File: config.mk
export PLATFORM = ihp-sg13g2
export DESIGN_NAME = symbol_read_scheduler
export DESIGN_NICKNAME = d
export VERILOG_FILES = /design/src/rtl/symbol_read_scheduler.sv
export SDC_FILE = /design/constraint.sdc
export NUM_CORES = 1
export LEC_CHECK = 0
export ABC_AREA = 1
export BUFFER_PORTS_ARGS = -buffer_cell sg13g2_buf_2
export CAP_MARGIN = 5
export CORE_ASPECT_RATIO = 1.1
export CORE_MARGIN = 20
export CORE_UTILIZATION = 40
export CTS_CLUSTER_SIZE = 5
export DETAILED_ROUTE_END_ITERATION = 7
export PLACE_DENSITY = 0.72
export SLEW_MARGIN = 20
export SYNTH_ARGS = -nofsm -noshare
export SYNTH_HDL_FRONTEND = slang
export SYNTH_SLANG_ARGS = --single-unit
File: constraint.sdc
create_clock -name clk -period 1.9 [get_ports clk]
set_clock_uncertainty 0.1 [all_clocks]
set_input_delay 0.19 -clock clk [delete_from_list [all_inputs] [get_ports clk]]
set_output_delay 0.19 -clock clk [all_outputs]
set_load 0.02 [all_outputs]
File: src/rtl/symbol_read_scheduler.sv
// Read-side scheduler for the I/Q CDC FIFO: pops one symbol per period, inserts fillers on underflow.
// Define SYM_SCHED_HOLD_LAST_EN to make fillers repeat the last real symbol instead of zeros.
module symbol_read_scheduler #(
  parameter int DATA_W   = 4,
  parameter int SPS_MIN  = 2,
  parameter int UF_LIMIT = 8,
  parameter int CNT_W    = 16
) (
  input  logic                  clk,
  input  logic                  rst,
  input  logic                  enable,
  input  logic [3:0]            sample_rate,
  input  logic                  fifo_empty,
  input  logic [2*DATA_W-1:0]   fifo_rd_data,
  output logic                  fifo_rd_en,
  output logic [DATA_W-1:0]     data_in_i,
  output logic [DATA_W-1:0]     data_in_q,
  output logic                  new_symbol,
  output logic                  running,
  output logic                  underflow,
  output logic [CNT_W-1:0]      underflow_count,
  output logic                  uf_abort
);

  localparam int UFC_W = $clog2(UF_LIMIT + 1);
  localparam logic [3:0] SPS_MIN_V = 4'(SPS_MIN);

  typedef enum logic [1:0] {S_IDLE, S_FILL, S_RUN} state_t;

  state_t             state_q, state_d;
  logic [3:0]         cnt_q, cnt_d;
  logic               pend_q, pend_d;
  logic               pend_uf_q, pend_uf_d;
  logic [UFC_W-1:0]   consec_q, consec_d;
  logic [DATA_W-1:0]  sym_i_q, sym_i_d;
  logic [DATA_W-1:0]  sym_q_q, sym_q_d;
  logic               strobe_q, strobe_d;
  logic               uf_q, uf_d;
  logic               abort_q, abort_d;
  logic [CNT_W-1:0]   uf_cnt_q, uf_cnt_d;
  logic               slot;
  logic               abort_hit;
  logic [3:0]         sps;

  assign sps = (sample_rate < SPS_MIN_V) ? SPS_MIN_V : sample_rate;

  always_comb begin
    slot      = (state_q == S_RUN) && (cnt_q == 4'd0) && enable && !rst;
    abort_hit = pend_q && pend_uf_q && (consec_q == UFC_W'(UF_LIMIT - 1));

    state_d   = state_q;
    cnt_d     = cnt_q;
    pend_d    = slot;
    pend_uf_d = slot && fifo_empty;
    consec_d  = consec_q;
    sym_i_d   = sym_i_q;
    sym_q_d   = sym_q_q;
    strobe_d  = pend_q;
    uf_d      = pend_q && pend_uf_q;
    abort_d   = abort_hit;
    uf_cnt_d  = uf_cnt_q;

    case (state_q)
      S_IDLE: if (enable) state_d = S_FILL;
      S_FILL: begin
        if (!enable)          state_d = S_IDLE;
        else if (!fifo_empty) state_d = S_RUN;
      end
      S_RUN: begin
        // An in-flight read finishes its strobe before leaving RUN on disable.
        if (abort_hit)                state_d = S_FILL;
        else if (!enable && !pend_q)  state_d = S_IDLE;
      end
      default: state_d = S_IDLE;
    endcase

    // Counter idles at 0 outside RUN so the first RUN cycle is a slot.
    if (state_q != S_RUN)     cnt_d = 4'd0;
    else if (cnt_q != 4'd0)   cnt_d = cnt_q - 4'd1;
    else if (slot)            cnt_d = sps - 4'd1;

    if (pend_q) begin
      if (pend_uf_q) begin
        consec_d = abort_hit ? '0 : consec_q + 1'b1;
        uf_cnt_d = (&uf_cnt_q) ? uf_cnt_q : uf_cnt_q + 1'b1;
`ifndef SYM_SCHED_HOLD_LAST_EN
        sym_i_d  = '0;
        sym_q_d  = '0;
`endif
      end else begin
        consec_d = '0;
        sym_i_d  = fifo_rd_data[2*DATA_W-1:DATA_W];
        sym_q_d  = fifo_rd_data[DATA_W-1:0];
      end
    end
  end

  always_ff @(posedge clk) begin
    if (rst) begin
      state_q   <= S_IDLE;
      cnt_q     <= '0;
      pend_q    <= 1'b0;
      pend_uf_q <= 1'b0;
      consec_q  <= '0;
      sym_i_q   <= '0;
      sym_q_q   <= '0;
      strobe_q  <= 1'b0;
      uf_q      <= 1'b0;
      abort_q   <= 1'b0;
      uf_cnt_q  <= '0;
    end else begin
      state_q   <= state_d;
      cnt_q     <= cnt_d;
      pend_q    <= pend_d;
      pend_uf_q <= pend_uf_d;
      consec_q  <= consec_d;
      sym_i_q   <= sym_i_d;
      sym_q_q   <= sym_q_d;
      strobe_q  <= strobe_d;
      uf_q      <= uf_d;
      abort_q   <= abort_d;
      uf_cnt_q  <= uf_cnt_d;
    end
  end

  assign fifo_rd_en      = slot && !fifo_empty;
  assign running         = (state_q == S_RUN);
  assign data_in_i       = sym_i_q;
  assign data_in_q       = sym_q_q;
  assign new_symbol      = strobe_q;
  assign underflow       = uf_q;
  assign underflow_count = uf_cnt_q;
  assign uf_abort        = abort_q;

endmodule
* After elaboration in Yosys (flattened, before gate mapping)
Cells that the tools add are included.
** Word-level totals
- Bits in registers :: 39
- Bits of input ports :: 16
- Word-level logic and storage cells :: 57
** Cells by class
- Add/subtract/negate cells :: 4
- $lt $le $gt $ge :: 1
- Equal/unequal tests :: 7
- Muxes and demuxes :: 13
- Bitwise operators :: 1
- Reductions and logical operators :: 20
** Operators with widths (count)
- 2-to-1 mux 4 bit :: 7
- adder 16 x 1 -> 16 bit (second input constant) :: 1
- AND reduction 16 bit :: 1
- 2-to-1 mux 2 bit :: 5
- logical AND 1 bit :: 8
- subtractor 4 x 1 -> 4 bit (second input constant) :: 2
- case mux 2 bit (3 select lines) :: 1
- AND reduction 3 bit :: 2
- adder 4 x 1 -> 4 bit (second input constant) :: 1
- == test 4 x 3 -> 1 bit (second input constant) :: 1
- logical NOT 1 bit :: 4
- logical NOT 4 bit :: 1
- < comparator 4 x 2 -> 1 bit (second input constant) :: 1
- inequality test 2 bit (second input constant) :: 2
- nonzero test 4 bit :: 1
- inequality test 3 x 1 -> 1 bit (second input constant) :: 1
- inequality test 3 bit (second input constant) :: 1
- == test 2 x 1 -> 1 bit (second input constant) :: 1
- == test 2 bit (second input constant) :: 1
- logical NOT 2 bit :: 1
- nonzero test 2 bit :: 1
- OR reduction 2 bit :: 1
- NOT 1 bit :: 1

* Depth between registers and ports, before layout
Gate-level depths: netlist of the first run.
- Depth after elaboration :: 6
- Depth in mapped cells :: 12

* Worst setup path before layout of the first run
Ideal clock, no wire load.
- Kind :: reg2reg
- From :: register uf_cnt_q[0], in the netlist underflow_count[0]
- To :: register uf_cnt_q[5], in the netlist underflow_count[5]
- Library setup time :: 0.121 ns
- Arrival :: 1.371 ns
- Required time :: 1.679 ns
- Setup slack :: 0.309 ns
- Cell stages (with the launch flop) :: 13
- Cells stage by stage :: dfrbpq_1 -> nand2_2 -> nor3_2 -> nand4_1 -> nor3_2 -> nand4_1 -> nor3_2 -> nand3_1 -> buf_4 -> buf_16 -> nand2_2 -> nand2_2 -> a21oi_2
** Between the ends
- Word-level cells in the longest chain between the ends :: 3
** RTL lines
- start: declaration :: line 40 : logic [CNT_W-1:0] uf_cnt_q, uf_cnt_d;
- start signal: assignment :: line 122 : uf_cnt_q <= uf_cnt_d;
- parallel branches: the longest is 3 deep, another holds adder 16 x 1 -> 16 bit
Parallel ways; which one is timed is not known.
A chain may end at the register's enable or synchronous reset.

* Final worst setup path of the first run
- From :: register uf_cnt_q[0], in the netlist underflow_count[0]
- To :: register uf_cnt_q[8], in the netlist underflow_count[8]
The elaborated chain is that of the path after synthesis.

==> results.yml, run 1 <==
run_status:
  outcome: "finished, final reports clean"
floorplanning:
  die_y_um: 137.6
  die_w_um: 128.7
  coreArea_um2: 8346
  rows: 25
  n_tap_cell: 0
  boundaryPins: 45
  start_util_pct: 41.50
  die-area_um2: 17710
sta:
  final.min_clock_period_ps: 1731
  finalCritPeriodShare_pct: 91.13
  timing.slew.headroom_pct: 85.89
  hold_violations: 0
  hold_ws_ps: 45.36
  setup_tns_ps: 0
  worstMarginPinSlew_ps: 353.7
  drv_fanout: 0
  setup_violations: 0
  slew_viol_final: 0
  setup_slack_ps: 168.5
  max_freq_ghz: 0.5775
logic_synthesis:
  synth_cell_types: 27
  avgSynthCellArea_um2: 15.89
  ys_warn_count: 1
  synth_area_um2: 3464
  ys_ff_latch: 39
  yosysSeqAreaShare_pct: 55.16
  synthCells: 218
critical_path:
  cp_max_fo: 7
  slowest_delay_ps: 220
  crit_slowest_cell: "dfrbpq_1"
  r2r_start: "underflow_count[0]"
  worstSetupStartpointType: "flop"
  reg2reg_setup_slack_ps: 170
  end_kind: "flop"
  cp.arrival_ps: 1720
  criticalPathCategory: "reg -> reg"
  timing.rr.end: "underflow_count[8]"
  rr_worst_depth: 11
  crit_end: "underflow_count[8]"
  path_cells: "nand2_2, nor3_2, nand4_1, nor3_2, nand4_1, nor3_2, nand3_1, buf_1, nand2_1, nand2_1, a21oi_1"
  required_ps: 1890
  crit_top_cell: "nor3_2"
  crit_start: "underflow_count[0]"
run:
  max-cap-violations: 0
global_routing:
  grt_pass1_vias: 1656
  grt_pass1_wl_um: 9712
  overflow: 0
  grt_max_degree: 9
  antenna_found_initial: 0
  track_usage_pct: 4.917
cells_and_area:
  syn_to_final_growth_pct: 23.21
  nFillCells: 501
  diodes: 0
  drive_gt1_share_pct: 20.57
  finalNetCount: 333
  most-common-layout-cells: "buf_2 (45), dfrbpq_1 (39), tiehi (39)"
  layout_commonest_cell: "buf_2"
drt:
  drc: 0
  wire_per_inst_um: 18.73
  wl_metal2_um: 3301
  dr.first_iter.drc_count: 62
  top_layer: "Metal4"
  metal4_length_um: 57
  avgViaCountPerCell: 4.918
  drtAntennaViolNets: 0
  vias: 1554
  wl_um: 5918
  wl_metal3_um: 2559
  dr.pass1.iters: 4
placement:
  routabilityCongestion: 0.4996
  place_hpwl_um: 4756
  pre_cts_ws_ps: 143.4
  io_buffers: 44
power:
  p_leak_nw: 265.6
  power_density_nw_per_um2: 356.7
  ir_drop_mv: 3.205
clock_tree:
  postCtsHoldBufs: 0
  clk_latency_ps: 220
  clock_sinks: 39
  htreeDepth: 3
  clk_pin_slew_ps: 40
  cts_root_buf: "buf_4"
  cts_tree: "done"
  cts_buffer_depth: 2
  numCtsBuffers: 9
min_path:
  min_from: "fifo_empty"
  min_path_type: "in -> reg"
[state kept, by name, summed over array words and instances, names as in the netlist]
| name | count |
|---|---|
| pend_q | 1 |
| underflow_count | 16 |
| data_in_q | 4 |
| cnt_q | 4 |
| state_q | 2 |
| new_symbol | 1 |
| underflow | 1 |
| consec_q | 4 |
| uf_abort | 1 |
| pend_uf_q | 1 |
| data_in_i | 4 |
[power by group]
part | total, mW | internal [mW] | switching (mW)
registers | 1.12 | 1.12 | 0.00265
logic | 0.0574 | 0.0222 | 0.0351
clock network | 0.346 | 0.175 | 0.171
total | 1.52 | 1.31 | 0.209
[per-stage QoR]
stage	cells	power (mW)	util [%]	area [um^2]
2_1_floorplan	256	1.169	-	3739
3_3_place_gp	304	1.188	49.30	4115
3_5_place_dp	304	1.189	49.30	4115
4_1_cts	314	1.538	50.93	4251
5_1_grt	316	1.578	51.13	4267
6_report	316	1.522	51.13	4267
[metal layers]
metal / vias up / global-route usage [%]
Metal1: 903 / -
Metal3: 19 / 7.876
Metal5: - / 0
Metal2: 632 / 12.19
Metal4: 0 / 0
[cells by family (layout without fill, tap and decap cells)]
group | Yosys count | count (layout) | share of synthesized area, %
AND/OR/NAND/NOR | 104 | 104 | 25.25
buffers and inverters | 34 | 94 | 7.282
other | 1 | 39 | 0.2096
flip-flops | 39 | 39 | 55.16
AO/OA/AOI/OAI | 36 | 36 | 10.42
XOR/XNOR | 4 | 4 | 1.676
[worst min-delay path by stage]
stage	end	slack [ps]	depth (start not counted)
floorplan	consec_q[3]	150	2
global placement	consec_q[3]	170	2
detailed placement	consec_q[3]	180	2
CTS	pend_uf_q	30	2
global route	pend_uf_q	20	2
finish	pend_uf_q	50	2
[cell usage after synthesis (all sizes together)]
| master | n | area, um^2 |
|---|---|---|
| dfrbpq | 39 | 1911 |
| and2 | 2 | 18.14 |
| tiehi | 1 | 7.258 |
| nor2 | 35 | 254.0 |
| xnor2 | 2 | 29.03 |
| a221oi | 2 | 29.03 |
| a22oi | 8 | 86.79 |
| nand3 | 11 | 99.79 |
| inv | 28 | 156.0 |
| and3 | 2 | 25.40 |
| nand2b | 3 | 27.22 |
| nor4 | 1 | 10.89 |
| a21oi | 20 | 186.9 |
| nor3 | 11 | 121.6 |
| nand2 | 32 | 250.4 |
| nand4 | 2 | 21.77 |
| nor2b | 5 | 45.36 |
| a21o | 1 | 12.70 |
| xor2 | 2 | 29.03 |
| o21ai | 5 | 45.36 |
| buf | 6 | 96.16 |
[layout make-up]
cell class	instances	area (um^2)	share of cell area (%)
sequential	39	1911	44.77
multi-input combinational	144	1294	30.31
timing repair buffer	56	488.1	11.44
tie	39	283.0	6.633
inverter	28	156.0	3.656
clock buffer	9	130.6	3.061
clock inverter	1	5.443	0.1276
[timing repair]
item / 4_1_cts / 5_1_grt
gates resized for setup: 0 / 1
setup buffers: 0 / 2
setup endpoints to repair: 0 / 13
[worst max-delay path: cells and delay by family, from the launching register on]
family	cells	cell delay [ps]
compound gates	1	70
simple gates	9	1050
flops	1	220
buf+inv	1	160
(Power assumes the default switching activity.)
==> run 2, diff against run 1 <==
Settings changed: CELL_PAD_IN_SITES_DETAIL_PLACEMENT from default to 1, CELL_PAD_IN_SITES_GLOBAL_PLACEMENT from default to 2, CORE_UTILIZATION 40 to 35, PLACE_DENSITY 0.72 to 0.91.
==> run 2 against run 1 <==
- final area increased by 0.89%
- non-clock buffer count up 4
- clock-buffer cell count is the same
- routed wire length grew 14%
- maximum frequency decreased by 1.2%
- sequential power about the same
- combinational power rose by 3%
- critical endpoint is now underflow_count[1]
==> results.yml, run 2 (synthesis gave the netlist of run 1 again) <==
cells_and_area:
  diodes: 0
  layout_commonest_cell: "buf_2"
  largest_register_ffs: 16
  finish.instance_area_um2: 4306
  syn_to_final_growth_pct: 24.31
  finalNetCount: 337
  drive_gt1_share_pct: 20.94
  stdcell_count: 320
  most-common-layout-cells: "buf_2 (45), tiehi (39), dfrbpq_1 (38)"
power:
  ir_drop_mv: 2.034
  p_leak_nw: 294.0
  power_density_nw_per_um2: 356.7
sta:
  hold_ws_ps: 26.38
  timing.slew.headroom_pct: 85.26
  drv_fanout: 0
  slew_viol_final: 0
  setup_violations: 0
  setup_slack_ps: 148.0
  worstMarginPinSlew_ps: 369.6
  hold_violations: 0
  final.min_clock_period_ps: 1752
  max_freq_ghz: 0.5708
  finalCritPeriodShare_pct: 92.21
run_status:
  outcome: "finished, final reports clean"
clock_tree:
  numCtsBuffers: 9
  clk_pin_slew_ps: 40
  cts_buffer_depth: 2
  clk_latency_ps: 230
  cts_root_buf: "buf_4"
  cts_tree: "done"
  htreeDepth: 3
  clock_sinks: 39
critical_path:
  critical_path.n_buffers_inverters: 2
  crit_slowest_cell: "dfrbpq_1"
  slowest_delay_ps: 210
  crit_top_cell: "nor3_2"
  crit_family: "simple AND/OR/NAND/NOR gates"
  path_cells: "nand2_2, nor3_2, nand4_1, nor3_2, nand4_1, nor3_2, nand3_1, buf_4, buf_2, nand2_1, nand2_1, a21oi_1"
  cp_max_fo: 8
  worstSetupStartpointType: "flop"
  required_ps: 1900
  criticalPathCategory: "reg -> reg"
  end_kind: "flop"
  cp.arrival_ps: 1760
floorplanning:
  rows: 26
  boundaryPins: 45
  die_y_um: 144.3
  die-area_um2: 19460
  n_tap_cell: 0
  die_w_um: 134.9
  start_util_pct: 37.27
  coreArea_um2: 9293
global_routing:
  grt_max_degree: 9
  grt_pass1_wl_um: 10530
  track_usage_pct: 4.967
  grt_pass1_vias: 1745
  overflow: 0
  antenna_found_initial: 0
drt:
  dr.pass1.iters: 4
  wl_um: 6739
  avgViaCountPerCell: 4.909
  drc: 0
  vias: 1571
  wire_per_inst_um: 21.06
  dr.first_iter.drc_count: 36
  drtAntennaViolNets: 0
placement:
  io_buffers: 44
  pre_cts_ws_ps: 74.14
  placed_cell_area_um2: 4115
  routabilityCongestion: 0.5256
  place_hpwl_um: 5443
  dp.cells: 304
run:
  max-cap-violations: 0
min_path:
  min_path_type: "in -> reg"
-- run 2: cell types whose count changed in the layout (fill, tap and decap cells not counted), sizes merged --
cell	previous run	this run
buf	65	69
-- run 2: cell type report --
class	instances	area [um^2]
flip-flops and latches	39	1912
repair buffers	60	524.4
clock inverters	1	5.443
clock buffers	9	130.6
tie cells	39	283.0
fillers	687	4988
inverters	28	156.0
multi-input cells	144	1294
-- run 2: worst paths after layout --
| check | from | end | slack, ps | depth (start not counted) |
|---|---|---|---|---|
| min | rst | underflow_count[11] | 30 | 2 |
| max reg2reg | underflow_count[1] | underflow_count[1] | 150 | 12 |
| min reg2reg | consec_q[3] | consec_q[3] | 190 | 2 |
| max | underflow_count[1] | underflow_count[1] | 150 | 12 |
-- run 2: worst register-to-register path: stages, from the launching register on --
cell      delay, ps
dfrbpq_1        210
nand2_2          80
nor3_2          130
nand4_1         190
nor3_2          120
nand4_1         160
nor3_2          120
nand3_1         120
buf_4           110
buf_2           110
nand2_1          60
nand2_1          50
a21oi_1          70
-- run 2: per-layer routing --
metal | vias up | GRT usage (%) | wire length (um)
Metal5 | - | 0 | 0
Metal2 | 655 | 12.24 | 3725
Metal3 | 6 | 8.042 | 2976
Metal4 | 0 | 0 | 37
Metal1 | 910 | - | -
-- run 2: report_power, final --
| part | switching (mW) | internal [mW] |
|---|---|---|
| combinational | 0.0365 | 0.0224 |
| sequential | 0.00309 | 1.12 |
| clock | 0.183 | 0.175 |
| total | 0.222 | 1.31 |
-- run 2: through the flow --
step / util, % / TNS, ps / total power [mW]
final: 46.33 / 0 / 1.536
after CTS: 45.74 / 0 / 1.553
after floorplan: - / 0 / 1.169
after global routing: 46.33 / -141.0 / 1.596
after detailed placement: 44.28 / 0 / 1.191
after global placement: 44.28 / 0 / 1.189
-- run 2: repair_timing --
item / 4_1_cts / 5_1_grt
hold buffers: 0 / 0
setup buffers: 0 / 6
resized for setup: 0 / 2
setup endpoints to repair: 0 / 13
==> run 3, diff against run 2 <==
Settings changed: RECOVER_POWER from default to 25.
==> run 3 against run 2 <==
- sequential share of layout area rose by 0.28 points
- worst setup slack gained 2.1 ps
- hold slack barely moved
- first-iteration DRC count rose by 8.3%
- die area unchanged
- power barely moved
- routed wire length hardly changed
- maximum frequency rose by 0.12%
- utilization shrank 0.29 points
- combinational power is essentially flat
- flip-flop and latch count is the same
- critical path type unchanged
- critical endpoint unchanged
- largest power group unchanged
==> results.yml, run 3 (synthesis gave the netlist of run 1 again) <==
clock_tree:
  postCtsHoldBufs: 0
  clk_latency_ps: 230
  clk_pin_slew_ps: 40
  clock_sinks: 39
  numCtsBuffers: 9
  cts_root_buf: "buf_4"
  cts_buffer_depth: 2
  htreeDepth: 3
  cts_tree: "done"
cells_and_area:
  syn_to_final_growth_pct: 23.52
  finalNetCount: 337
  largest_register_ffs: 16
  diodes: 0
  nFillCells: 693
  drive_gt1_share_pct: 16.25
  most-common-layout-cells: "tiehi (39), dfrbpq_1 (38), nor2_1 (35)"
  layout_commonest_cell: "tiehi"
critical_path:
  crit_slowest_cell: "dfrbpq_1"
  crit_top_cell: "nor3_2"
  r2r_start: "underflow_count[1]"
  rr_worst_depth: 12
  criticalPathCategory: "reg -> reg"
  required_ps: 1910
  cp.arrival_ps: 1760
  reg2reg_setup_slack_ps: 150
  worstSetupStartpointType: "flop"
  end_kind: "flop"
  cp_max_fo: 8
  slowest_delay_ps: 210
  path_cells: "nand2_2, nor3_2, nand4_1, nor3_2, nand4_1, nor3_2, nand3_1, buf_4, buf_2, nand2_1, nand2_1, a21oi_1"
  timing.rr.end: "underflow_count[1]"
global_routing:
  grt_pass1_vias: 1745
  antenna_found_initial: 0
  overflow: 0
  grt_max_degree: 9
  grt_pass1_wl_um: 10530
  track_usage_pct: 4.967
min_path:
  min_from: "rst"
  min_path_type: "in -> reg"
  whs_path_depth: 2
  whs_endpoint: "underflow_count[11]"
placement:
  io_buffers: 44
  routabilityCongestion: 0.5256
  pre_cts_ws_ps: 74.14
  place_hpwl_um: 5443
run_status:
  outcome: "finished, final reports clean"
power:
  clkPwrFrac_pct: 23.3
  p_int_mw: 1.313
  p_leak_nw: 293.9
  power_density_nw_per_um2: 358.9
  ir_drop_mv: 2.069
  p_sw_uw: 222.2
  combPwrFrac_pct: 3.8
  p_seq_share_pct: 72.9
  power_switching_share_pct: 14.47
sta:
  setup_tns_ps: 0
  setup_slack_ps: 150.1
  timing.slew.headroom_pct: 85.26
  finalCritPeriodShare_pct: 92.10
  hold_violations: 0
  worstMarginPinSlew_ps: 369.6
  setup_violations: 0
  drv_fanout: 0
  final.min_clock_period_ps: 1750
  slew_viol_final: 0
  max_freq_ghz: 0.5715
drt:
  avgViaCountPerCell: 4.913
  dr.first_iter.drc_count: 39
  wire_per_inst_um: 21.06
  drc: 0
  vias: 1572
  wl_um: 6738
  drtAntennaViolNets: 0
  dr.pass1.iters: 4
run:
  max-cap-violations: 0
floorplanning:
  rows: 26
  boundaryPins: 45
  n_tap_cell: 0
  die_y_um: 144.3
  die_w_um: 134.9
  die-area_um2: 19460
  start_util_pct: 37.27
  coreArea_um2: 9293
-- run 3: routing by layer --
metal / routed length, um / track usage, % / vias up
Metal3: 2986 / 8.042 / 6
Metal2: 3714 / 12.24 / 656
Metal1: - / - / 910
Metal5: 0 / 0 / -
Metal4: 37 / 0 / 0
-- run 3: cell type report --
cell class              instances  area [um^2]  share of cell area [%]
inverters                      28        156.0                   3.647
clock inverters                 1        5.443                  0.1272
flip-flops and latches         39         1912                   44.70
clock buffers                   9        130.6                   3.053
tie cells                      39        283.0                   6.616
multi-input cells             144         1294                   30.24
repair buffers                 60        497.1                   11.62
-- run 3: how the worst max path moves through the flow --
stage / slack, ps / end / from / depth (start not counted)
3_3_place_gp: 180 / underflow_count[4] / underflow_count[0] / 11
6_report: 150 / underflow_count[1] / underflow_count[1] / 12
2_1_floorplan: 310 / underflow_count[5] / underflow_count[0] / 12
5_1_grt: -50 / underflow_count[9] / underflow_count[1] / 12
4_1_cts: 40 / underflow_count[1] / underflow_count[0] / 11
3_5_place_dp: 70 / underflow_count[4] / underflow_count[0] / 11
-- run 3: power by group through the flow --
stage / clock network [mW] / registers [mW] / logic [mW]
3_5_place_dp: 0 / 1.13 / 0.0584
2_1_floorplan: 0 / 1.13 / 0.0371
6_report: 0.358 / 1.12 / 0.0588
5_1_grt: 0.412 / 1.12 / 0.0673
4_1_cts: 0.376 / 1.12 / 0.0586
3_3_place_gp: 0 / 1.13 / 0.0566
-- run 3: timing repair --
action | 4_1_cts | 5_1_grt
gates resized for setup | 0 | 2
setup endpoints to repair | 0 | 13
setup buffers | 0 | 6
-- run 3: worst max-delay path: cells and delay by family, from the launching register on --
kind	cells	cell delay, ps
flops	1	210
buf+inv	2	220
simple gates	9	1030
compound gates	1	70
-- run 3: stage by stage --
stage          instance area (um^2)  power, mW  utilization (%)  cells  hold slack [ps]
6_report                       4278      1.535            46.04    320            26.38
5_1_grt                        4278      1.596            46.04    320            13.60
4_1_cts                        4251      1.553            45.74    314            19.61
3_5_place_dp                   4115      1.191            44.28    304            174.1
3_3_place_gp                   4115      1.189            44.28    304            165.5
2_1_floorplan                  3739      1.169                -    256            154.4
